`src/rtl/grey6_rx_decode.sv`:
```
// grey6_rx_decode: consumer of a 6-bit Gray-code counter from another clock domain.
// Synchronises grey_in into clk, converts it to binary and checks that each
// change is exactly +1 modulo 64. It emits one-cycle step/err pulses, a
// wrapping step count and an error count that saturates at 255.
//
// Ports:
//   clk      local clock
//   w_rst    synchronous active-high reset
//   grey_in  asynchronous Gray-coded count from upstream
//   bin      binary value of the last accepted sample (registered)
//   step     one-cycle pulse per legal +1 advance
//   err      one-cycle pulse per illegal transition while locked
//   locked   high while tracking a legal sequence
//   step_cnt step pulse count, wraps modulo 2^ACC_W
//   err_cnt  err pulse count, saturates at 255
//
// SYNC_STAGES legal range is 2..4.
module grey6_rx_decode #(
  parameter int unsigned SYNC_STAGES = 2,
  parameter int unsigned ACC_W       = 16
) (
  input  logic             clk,
  input  logic             w_rst,
  input  logic [5:0]       grey_in,
  output logic [5:0]       bin,
  output logic             step,
  output logic             err,
  output logic             locked,
  output logic [ACC_W-1:0] step_cnt,
  output logic [7:0]       err_cnt
);

  localparam int unsigned GW     = 6;
  localparam int unsigned FILL_W = 3;
  localparam int unsigned CNT_W  = 8;

  typedef enum logic [1:0] {
    ST_FILL    = 2'd0,
    ST_ACQUIRE = 2'd1,
    ST_LOCKED  = 2'd2
  } state_t;

  state_t                        state;
  logic [FILL_W-1:0]             fill_cnt;
  logic [SYNC_STAGES-1:0][GW-1:0] sync_q;
  logic [GW-1:0]                 g_s;
  logic [GW-1:0]                 b_s;
  logic [GW-1:0]                 prev_g;
  logic [GW-1:0]                 prev_b;
  logic [GW-1:0]                 g_diff;
  logic                          changed;
  logic                          legal;

  // Synchroniser chain; the oldest stage feeds the decoder.
  always_ff @(posedge clk) begin
    if (w_rst) begin
      sync_q <= '0;
    end else begin
      sync_q <= {sync_q[SYNC_STAGES-2:0], grey_in};
    end
  end

  assign g_s = sync_q[SYNC_STAGES-1];

  // Gray to binary: each binary bit is the XOR of all Gray bits at or above it.
  always_comb begin
    b_s       = '0;
    b_s[GW-1] = g_s[GW-1];
    for (int i = GW - 2; i >= 0; i--) begin
      b_s[i] = b_s[i+1] ^ g_s[i];
    end
  end

  // Legal step: single-bit Gray change whose binary value is prev+1 mod 64.
  assign g_diff  = g_s ^ prev_g;
  assign changed = |g_diff;
  assign legal   = changed && ($countones(g_diff) == 1) &&
                   (b_s == GW'(prev_b + GW'(1)));

  // Tracking state machine with registered outputs.
  always_ff @(posedge clk) begin
    if (w_rst) begin
      state    <= ST_FILL;
      fill_cnt <= '0;
      prev_g   <= '0;
      prev_b   <= '0;
      bin      <= '0;
      step     <= 1'b0;
      err      <= 1'b0;
      locked   <= 1'b0;
      step_cnt <= '0;
      err_cnt  <= '0;
    end else begin
      step <= 1'b0;
      err  <= 1'b0;
      case (state)
        // Wait for the synchroniser to hold a post-reset sample, then adopt it.
        ST_FILL: begin
          if (fill_cnt == FILL_W'(SYNC_STAGES)) begin
            prev_g <= g_s;
            prev_b <= b_s;
            bin    <= b_s;
            state  <= ST_ACQUIRE;
          end else begin
            fill_cnt <= fill_cnt + FILL_W'(1);
          end
        end
        ST_ACQUIRE: begin
          if (changed) begin
            prev_g <= g_s;
            prev_b <= b_s;
            bin    <= b_s;
            if (legal) begin
              step     <= 1'b1;
              step_cnt <= step_cnt + ACC_W'(1);
              locked   <= 1'b1;
              state    <= ST_LOCKED;
            end
          end
        end
        ST_LOCKED: begin
          if (changed) begin
            prev_g <= g_s;
            prev_b <= b_s;
            bin    <= b_s;
            if (legal) begin
              step     <= 1'b1;
              step_cnt <= step_cnt + ACC_W'(1);
            end else begin
              err    <= 1'b1;
              locked <= 1'b0;
              state  <= ST_ACQUIRE;
              if (err_cnt != {CNT_W{1'b1}}) begin
                err_cnt <= err_cnt + CNT_W'(1);
              end
            end
          end
        end
        default: begin
          state  <= ST_FILL;
          locked <= 1'b0;
        end
      endcase
    end
  end

endmodule

```
`config.mk`:
```
export PLATFORM = ihp-sg13g2
export DESIGN_NAME = grey6_rx_decode
export DESIGN_NICKNAME = d
export VERILOG_FILES = /design/src/rtl/grey6_rx_decode.sv
export SDC_FILE = /design/constraint.sdc
export NUM_CORES = 1
export LEC_CHECK = 0
export BUFFER_PORTS_ARGS = -buffer_cell sg13g2_buf_1
export CAP_MARGIN = 25
export CORE_UTILIZATION = 45
export CTS_CLUSTER_DIAMETER = 100
export DETAILED_ROUTE_END_ITERATION = 16
export GPL_TIMING_DRIVEN = 0
export PLACE_DENSITY_LB_ADDON = 0.1
export SKIP_LAST_GASP = 1
export SLEW_MARGIN = 15
export SYNTH_ARGS = -nofsm -noshare
export SYNTH_HDL_FRONTEND = slang
export SYNTH_SLANG_ARGS = --single-unit
```
`constraint.sdc`:
```
create_clock -name clk -period 1.9 [get_ports clk]
set_input_delay 0.095 -clock clk [delete_from_list [all_inputs] [get_ports clk]]
set_output_delay 0.095 -clock clk [all_outputs]
set_load 0.02 [all_outputs]
```
==> out/metrics.yaml, run 1 <==
vias_per_cell: 5.19
finalSetupViolations: 0
diodes: 0
worstPathArrival_ns: 1.92
syn_inst: 332
total_leakage_power_nw: 356
rsz0062_at_grt: "yes"
gp_congestion: 0.470
final_cells: 479
min_path_type: "primary input to flop"
r2r_end: "step_cnt[4]"
wl_metal2_um: 5140
power_density_mw_per_mm2: 394
worstSetupPathType: "flop to flop"
cp.required_ns: 2.03
wl_um: 9690
tapCellCount: 0
first_pass_iters: 4
grt_max_degree: 9
drv_cap: 0
die_w_um: 147
ir_worst_vdd_uv: 4170
clock-sinks: 55
synth.top_cell.area_share_pct: 47.8
first_iter_violations: 117
grt_use_total_pct: 6.50
synth_seq_area_share_pct: 47.8
seqCellArea_mm2: 0.00270
multi_input_area_mm2: 0.00263
reg2reg_slack_ns: 0.11
slew_headroom_pct: 88.4
netlist_area_mm2: 0.00563
cts_buffers: 9
finalSetupTns_ns: 0
yosysMostFrequentCell: "dfrbpq_1"
drc: 0
tritoncts: "done"
wl_metal3_um: 4340
fin_nets: 488
grt_pass1_vias: 2532
r2r-start: "g_s[5]"
clock_latency_ns: 0.24
hold_start: "w_rst"
ios: 41
dpl_cell_area_mm2: 0.00640
fill_cells: 707
fanout_violations: 0
grt_pass1_wl_um: 15800
crit_start: "g_s[5]"
ys_warn_count: 1
synth_top_area_cell: "dfrbpq_1"
start_kind: "flop"
cts_root_buf: "buf_4"
io_buffers: 39
drive_above_1_share_pct: 7.72
wire_per_inst_um: 20.2
cts_max_level: 3
grt_overflow: 0
ys_seq_elements: 55
hold_violations: 0
syn_avg_cell_area_um2: 17.0
synth_common_cells: "dfrbpq_1 (55), nor2_1 (40), nor2b_1 (30)"
row_count: 29
status: "finished clean"
ys.flop_type: "dfrbpq_1"
dieArea_mm2: 0.0216
dp.cells: 438
hold_depth: 4
clkSlewWorstSetupHoldPaths_ns: 0.06
die_h_um: 147
fin_skew_ns: 0.00907
ys_types: 32
r2r_cells: 11
holdPathEnd: "state[1]"
crit_path_end_kind: "flop"
worstPathMaxFanout: 8
worst_pin_slew_ns: 0.290
clock.fmax_ghz: 0.559
antenna_found_initial: 0
drtAntennaViolNets: 0
fin_util_pct: 56.3
drv_slew: 0
initial_core_util_pct: 46.1
min_period_ns: 1.79
ys_top_cells_by_area: "dfrbpq_1 (48%), mux2_1 (7.4%), nor2_1 (5.2%)"
syn_to_final_growth_pct: 22.0
metal4_length_um: 190
fin_crit_sh_pct: 94.1
fin_area_mm2: 0.00687
num_vias: 2486
hpwl_um: 7260
cts_buffer_depth: 2
p_total_mw: 2.71
core_area_mm2: 0.0122
==> power by group <==
group	internal, mW	total (mW)	switching, mW
Clock	0.177	0.421	0.245
Sequential	1.67	1.72	0.0516
Combinational	0.272	0.568	0.295
==> sequential cells by signal, indices dropped and copies added, names as in the netlist, 2 cells and up <==
| signal | flops |
|---|---|
| prev_g | 6 |
| err_cnt | 8 |
| state | 2 |
| sync_q | 6 |
| step_cnt | 16 |
| g_s | 6 |
| fill_cnt | 3 |
| prev_b | 5 |
==> routing by layer <==
| layer | global-route usage (%) | share of wire (%) |
|---|---|---|
| Metal4 | 0 | 2.0 |
| Metal5 | 0 | 0.13 |
| Metal3 | 10.4 | 45 |
| Metal2 | 16.3 | 53 |
==> cells by family after synthesis <==
group,Yosys count,synth area share (%)
AND/OR/NAND/NOR,162,27.4
flip-flops,55,47.8
buffers and inverters,36,5.32
AO/OA/AOI/OAI,28,4.80
XOR/XNOR,26,6.70
multiplexers,24,7.76
other,1,0.129
==> metrics by stage <==
stage / setup slack (ns) / hold slack, ns
after global routing: -0.0447 / 0.184
after floorplan: 0.117 / 0.185
after CTS: 0.00464 / 0.152
after detailed placement: -0.369 / 0.246
final: 0.111 / 0.164
after global placement: -0.0749 / 0.242
==> how the worst max path moves through the flow <==
stage                               to  depth (start not counted)
after floorplan           step_cnt[13]                          9
after global placement     step_cnt[4]                          9
after CTS                  step_cnt[4]                         11
final                      step_cnt[4]                         11
after detailed placement   step_cnt[4]                         10
after global routing        err_cnt[4]                         11
==> cell type report <==
class | instances | share of cell area [%]
Buffer | 17 | 2.85
Clock buffer | 9 | 1.90
Clock inverter | 1 | 0.0792
Inverter | 19 | 1.51
Multi-Input combinational cell | 240 | 38.3
Sequential cell | 55 | 39.3
Tie cell | 55 | 5.81
Timing Repair Buffer | 83 | 10.3
==> worst max-delay path, stage by stage (launching register included) <==
cell	delay, ns
dfrbpq_2	0.21
xor2_1	0.15
xor2_1	0.16
buf_8	0.11
xnor2_1	0.10
mux2_1	0.20
or4_1	0.20
buf_8	0.10
buf_16	0.07
buf_8	0.09
nor3_2	0.11
mux2_1	0.19
==> layout by cell type (no fill, tap or decap), types with 4 or more instances in the layout <==
master,n
o21ai_1,11
nor2_1,40
dlygate4sd3_1,6
xnor2_1,20
nor4_2,6
mux2_1,23
nand3_1,5
dfrbpq_1,53
nand2b_1,11
nor3_2,9
buf_4,11
nor3_1,10
xor2_1,6
buf_1,84
inv_1,20
tiehi,55
buf_8,4
and2_1,5
nor2b_1,30
nand2_1,27
nand4_1,4
a21oi_1,13
==> repair_timing <==
| action | CTS | global route |
|---|---|---|
| hold buffers | 6 | 0 |
| endpoints found under the hold margin | 6 | 0 |
| resized for setup | 5 | 4 |
| setup endpoints to repair | 24 | 21 |
| pin swaps | 3 | 12 |
| setup buffers | 5 | 20 |
Note: power is estimated with default switching activity, not from simulation.
==> inputs of run 2 (changes only) <==
Clock period 1.9 ns to 1.45 ns, I/O delays scaled along.
==> run 2 against run 1 <==
The run now ends with setup timing unresolved. Highest routed layer unchanged. Critical endpoint is now step_cnt[8]. Global-route usage rose by 0.25 points. Non-clock buffer count rose by 5. Die area did not move. Register-to-register slack got worse by 0.42 ns. Critical path depth fell by 1.
==> out/metrics.yaml, run 2 (same netlist as run 1, synthesis figures left out) <==
fin_nets: 493  # +1.0%
first_pass_iters: 4  # unchanged
slew_headroom_pct: 82.9  # -5.5 points
critical-path-slowest-cell: "or4_1"
row_count: 29  # unchanged
drive_above_1_share_pct: 12.9  # +5.1 points
hpwl_um: 7380  # +1.5%
fanout_violations: 0  # unchanged
tapCellCount: 0  # unchanged
power_frac_clock_pct: 16.3  # +0.7 points
clock-sinks: 55  # unchanged
worstPathArrival_ns: 1.88  # -0.04 ns
die_h_um: 147  # unchanged
status: "finished, violations left"
cts_root_buf: "buf_4"
crit_buf_inv: 3  # -1
start_kind: "flop"
rsz0062_at_grt: "yes"
largest_register_ffs: 16  # unchanged
antenna_found_initial: 0  # unchanged
top_register: "step_cnt"
dieArea_mm2: 0.0216  # unchanged
worst_pin_slew_ns: 0.429  # +0.139 ns
die_w_um: 147  # unchanged
max_stage_delay_ns: 0.24  # +0.03 ns
min_period_ns: 1.76  # -0.0262 ns
vias_per_cell: 5.21  # +0.43%
io_buffers: 39  # unchanged
drtAntennaViolNets: 0  # unchanged
gp_congestion: 0.470  # about the same
tritoncts: "done"
cp.required_ns: 1.57  # -0.46 ns
grt_pass1_wl_um: 16600  # +4.5%
cts_buffers: 9  # unchanged
swShare_pct: 22.2  # +0.33 points
wire_per_inst_um: 20.7  # +2.1%
syn_to_final_growth_pct: 27.1
cts_max_level: 3  # unchanged
final_cell_mix: "buf_1 (85), tiehi (55), dfrbpq_1 (51), nor2_1 (37), nor2b_1 (29)"
drc: 0  # unchanged
dp.cells: 438  # unchanged
grt_max_degree: 9  # unchanged
worstPathMaxFanout: 8  # unchanged
final_common_cell: "buf_1"
drv_cap: 0  # unchanged
grt_pass1_vias: 2645  # +4.5%
initial_core_util_pct: 46.1  # unchanged
drv_slew: 0  # unchanged
fin_skew_ns: 0.0124  # +0.00334 ns
clkSlewWorstSetupHoldPaths_ns: 0.05  # about the same
clock_latency_ns: 0.24  # about the same
first_iter_violations: 143  # +22%
worstSetupPathType: "flop to flop"
combPwrFrac_pct: 23.4  # +2.5 points
worstPathCellList: "xnor2_1, xnor2_1, a21o_1, nand4_1, or4_1, buf_8, buf_16, buf_16, nor3_2, mux2_1"
worst_hold_slack_ns: 0.155  # -0.00916 ns
cts_buffer_depth: 2  # unchanged
crit_path_end_kind: "flop"
failed_checks: "setup timing"
num_vias: 2554  # +2.7%
core_area_mm2: 0.0122  # unchanged
grt_overflow: 0  # unchanged
total_leakage_power_nw: 349  # -2.1%
fin_ws_ns: -0.313  # -0.424 ns
grt_use_total_pct: 6.75  # +0.25 points
diodes: 0  # unchanged
ir_worst_vdd_uv: 8510  # +100%
fin_crit_sh_pct: 122  # +27 points
power_density_mw_per_mm2: 523  # +33%
clock.fmax_ghz: 0.567  # +1.5%
final_cells: 490  # +2.3%
min_path_type: "primary input to flop"
cp_top_family: "simple AND/OR/NAND/NOR gates"
top_regs: "step_cnt: 16 flops, err_cnt: 8 flops"
wl_um: 10100  # +4.5%
ios: 41  # unchanged
finalSetupViolations: 40  # +40
hold_violations: 0  # unchanged
p_seq_share_pct: 60.3  # -3.2 points
p_switching_mw: 0.829  # +40%
cellInternalPower_mw: 2.91  # +38%
## run 2: cell types whose count changed in the layout (fill, tap and decap cells not counted), sizes merged
cell / delta
buf: +11
## run 2: path summary, 6_finish.rpt
| path | from | slack, ns | cells past startpoint | endpoint |
|---|---|---|---|---|
| max | g_s[1] | -0.31 | 10 | step_cnt[8] |
| max reg2reg | g_s[1] | -0.31 | 10 | step_cnt[8] |
| min | w_rst | 0.16 | 4 | state[1] |
| min reg2reg | sync_q[2] | 0.25 | 1 | g_s[2] |
## run 2: power by group through the flow
stage	sequential (mW)	clock [mW]	combinational, mW
6_report	2.26	0.609	0.875
5_1_grt	2.27	0.696	0.955
4_1_cts	2.26	0.634	0.768
3_5_place_dp	2.29	0	0.668
3_3_place_gp	2.29	0	0.636
2_1_floorplan	2.30	0	0.494
## run 2: layer usage
metal   track usage, %  wire, um  vias up
Metal1               -         -     1400
Metal2            17.1      5420     1100
Metal3            10.6      4350       50
Metal4          0.0644       310        4
Metal5               0        48        -
## run 2: timing repair
item                       4_1_cts  5_1_grt
resized for setup               20       16
hold buffers                     6        0
hold endpoints to repair         6        0
pin swaps                       18       12
gates cloned                     0        0
setup buffers                   25        9
setup endpoints to repair       38       38
## run 2: through the flow
stage / area [um^2] / setup TNS, ns / total power [mW] / util, % / setup WS, ns
floorplan: 6050 / -5.55 / 2.79 / - / -0.266
global placement: 6330 / -11.07 / 2.92 / 51.8 / -0.448
detailed placement: 6420 / -15.14 / 2.96 / 52.6 / -0.697
CTS: 7000 / -5.81 / 3.66 / 57.4 / -0.286
global route: 7160 / -13.80 / 3.92 / 58.6 / -0.465
finish: 7160 / -8.64 / 3.74 / 58.6 / -0.313
## run 2: worst min-delay path, delay by kind of cell
family	cells	cell delay, ns
buffers and inverters	1	0.11
AOI/OAI and AO/OA	1	0.05
and+or+nand+nor	2	0.13
## run 2: area by class of cell
class                           instances  area (um^2)
Timing Repair Buffer                   89          875
Inverter                               19          103
Clock inverter                          1         5.44
Clock buffer                           15          174
Buffer                                 16          192
Tie cell                               55          399
Sequential cell                        55         2700
Multi-Input combinational cell        240         2710
Fill cell                             673         5050
==> inputs of run 3 (changes only) <==
--- a/config.mk
+++ b/config.mk
@@ -8,5 +8,5 @@
 export BUFFER_PORTS_ARGS = -buffer_cell sg13g2_buf_1
 export CAP_MARGIN = 25
-export CORE_UTILIZATION = 45
+export CORE_UTILIZATION = 55
 export CTS_CLUSTER_DIAMETER = 100
 export DETAILED_ROUTE_END_ITERATION = 16
==> constraint.sdc (replaced) <==
create_clock -name clk -period 1.7 [get_ports clk]
set_input_delay 0.085 -clock clk [delete_from_list [all_inputs] [get_ports clk]]
set_output_delay 0.085 -clock clk [all_outputs]
set_load 0.1 [all_outputs]
==> run 3 against run 2 <==
Largest cell class is now flip-flops and latches. Via count grew 0.51%. Die area decreased by 14%. The flow still finishes with violations (setup timing). Count of clock-buffer cells in the layout unchanged. Largest power group unchanged.
==> out/metrics.yaml, run 3 (same netlist as run 1, synthesis figures left out) <==
min_path_type: "primary input to flop"
start_kind: "flop"
vias_per_cell: 5.23  # +0.30%
grt_pass1_wl_um: 16000  # -3.7%
cp_top_family: "simple AND/OR/NAND/NOR gates"
wire_per_inst_um: 20.5  # -0.80%
fanout_violations: 0  # unchanged
syn_to_final_growth_pct: 25.7
rsz0062_at_grt: "yes"
path_depth: 12  # +2
fin_crit_sh_pct: 109  # -13 points
grt_overflow: 0  # unchanged
tapCellCount: 0  # unchanged
cts_buffers: 9  # unchanged
grt_max_degree: 9  # unchanged
dpl_cell_area_mm2: 0.00642  # about the same
metal4_length_um: 237  # -24%
critical-path-slowest-cell: "or4_1"
status: "finished, violations left"
finalSetupViolations: 24  # -40%
drc: 0  # unchanged
initial_core_util_pct: 56.8  # +11 points
slew_headroom_pct: 82.8  # about the same
die_h_um: 136  # -7.3%
worstPathCellList: "buf_2, xnor2_1, buf_1, nor2_1, nor3_1, nand4_1, or4_1, buf_8, buf_16, buf_16, nor3_2, mux2_1"
seqCellArea_mm2: 0.00271  # +0.40%
cp.required_ns: 1.83  # +0.26 ns
reg2reg_slack_ns: -0.15  # +0.17 ns
min_period_ns: 1.85  # +0.0845 ns
worst_pin_slew_ns: 0.431  # +0.00189 ns
core_area_mm2: 0.00991  # -19%
drtAntennaViolNets: 0  # unchanged
total_leakage_power_nw: 209  # -40%
drv_slew: 0  # unchanged
fin_ws_ns: -0.147  # +0.166 ns
worstSetupPathType: "flop to flop"
largest_register_ffs: 16  # unchanged
grt_use_total_pct: 7.66  # +0.91 points
max_stage_delay_ns: 0.28  # +0.04 ns
worstPathArrival_ns: 1.98  # +0.10 ns
worst_hold_slack_ns: 0.130  # -0.0255 ns
failed_checks: "setup timing"
first_pass_iters: 4  # unchanged
ios: 41  # unchanged
row_count: 26  # -10%
dieArea_mm2: 0.0185  # -14%
die_w_um: 136  # -7.3%
cts_max_level: 3  # unchanged
drive_above_1_share_pct: 11.2  # -1.7 points
fill_cells: 475  # -29%
drv_cap: 0  # unchanged
hold_violations: 0  # unchanged
wl_metal3_um: 4210  # -3.2%
antenna_found_initial: 0  # unchanged
wl_um: 10100  # -0.59%
cts_buffer_depth: 2  # unchanged
tritoncts: "done"
fin_skew_ns: 0.00830  # -0.00411 ns
fin_nets: 494  # +0.20%
r2r_cells: 12  # +2
ir_worst_vdd_uv: 4620  # -46%
hpwl_um: 7350  # -0.35%
dp.cells: 438  # unchanged
cts_root_buf: "buf_4"
crit_path_end_kind: "flop"
io_buffers: 39  # unchanged
final_cell_mix: "buf_1 (90), tiehi (55), dfrbpq_1 (45), nor2_1 (40), nor2b_1 (30)"
gp_congestion: 0.472  # +0.38%
top_regs: "step_cnt: 16 flops, err_cnt: 8 flops"
hold_depth: 4  # unchanged
multi_input_area_mm2: 0.00265  # -1.9%
path_common_cell: "buf_16"
top_register: "step_cnt"
clkSlewWorstSetupHoldPaths_ns: 0.06  # about the same
wl_metal2_um: 5620  # +3.7%
first_iter_violations: 162  # +13%
clock_latency_ns: 0.24  # about the same
fin_area_mm2: 0.00708  # -1.1%
final_cells: 491  # +0.20%
clock.fmax_ghz: 0.541  # -4.6%
power_density_mw_per_mm2: 455  # -13%
fin_util_pct: 71.5  # +13 points
crit_buf_inv: 5  # +2
grt_pass1_vias: 2545  # -3.8%
clock-sinks: 55  # unchanged
diodes: 0  # unchanged
num_vias: 2567  # +0.51%
final_common_cell: "buf_1"
worstPathMaxFanout: 8  # unchanged
## run 3: final timing paths
check	from	endpoint
setup / recovery	g_s[4]	step_cnt[11]
hold / removal	w_rst	state[1]
setup reg to reg	g_s[4]	step_cnt[11]
hold reg to reg	sync_q[0]	g_s[0]
## run 3: cell type report
type,count,share of cell area (%)
sequential,55,38.3
multi-input combinational,240,37.5
timing repair buffer,90,11.9
tie,55,5.64
buffer,16,2.69
clock buffer,15,2.46
inverter,19,1.46
clock inverter,1,0.0769
## run 3: layer usage
layer   vias up  global-route usage [%]  part of all wire (%)
Metal1     1404                       -                     -
Metal2     1113                    19.9                    56
Metal3       50                    11.7                    42
Metal4        0                       0                   2.4
Metal5        -                       0                     0
## run 3: through the flow
| stage | setup slack, ns | power (mW) | TNS [ns] |
|---|---|---|---|
| global placement | -0.182 | 2.59 | -3.19 |
| CTS | -0.126 | 3.18 | -1.72 |
| global route | -0.320 | 3.35 | -5.58 |
| finish | -0.147 | 3.22 | -2.47 |
| floorplan | -0.0167 | 2.49 | -0.0589 |
| detailed placement | -0.459 | 2.63 | -7.36 |
## run 3: worst register-to-register path: cells and delay by family (launching register included)
kind,cells,stage delay (ns)
XOR/XNOR,1,0.16
buffers and inverters,5,0.49
flip-flops,1,0.20
multiplexers,1,0.18
AND/OR/NAND/NOR,5,0.73
## run 3: timing repair
item | 4_1_cts | 5_1_grt
setup buffers | 11 | 26
cloned | 0 | 0
resized for setup | 14 | 9
endpoints found under the setup margin | 27 | 36
hold endpoints to repair | 6 | 0
hold buffers | 6 | 0
pin swaps | 8 | 16
## run 3: report_power, final
group	total, mW	switching [mW]	internal, mW
Clock	0.509	0.272	0.237
Combinational	0.781	0.450	0.330
Sequential	1.93	0.0621	1.87
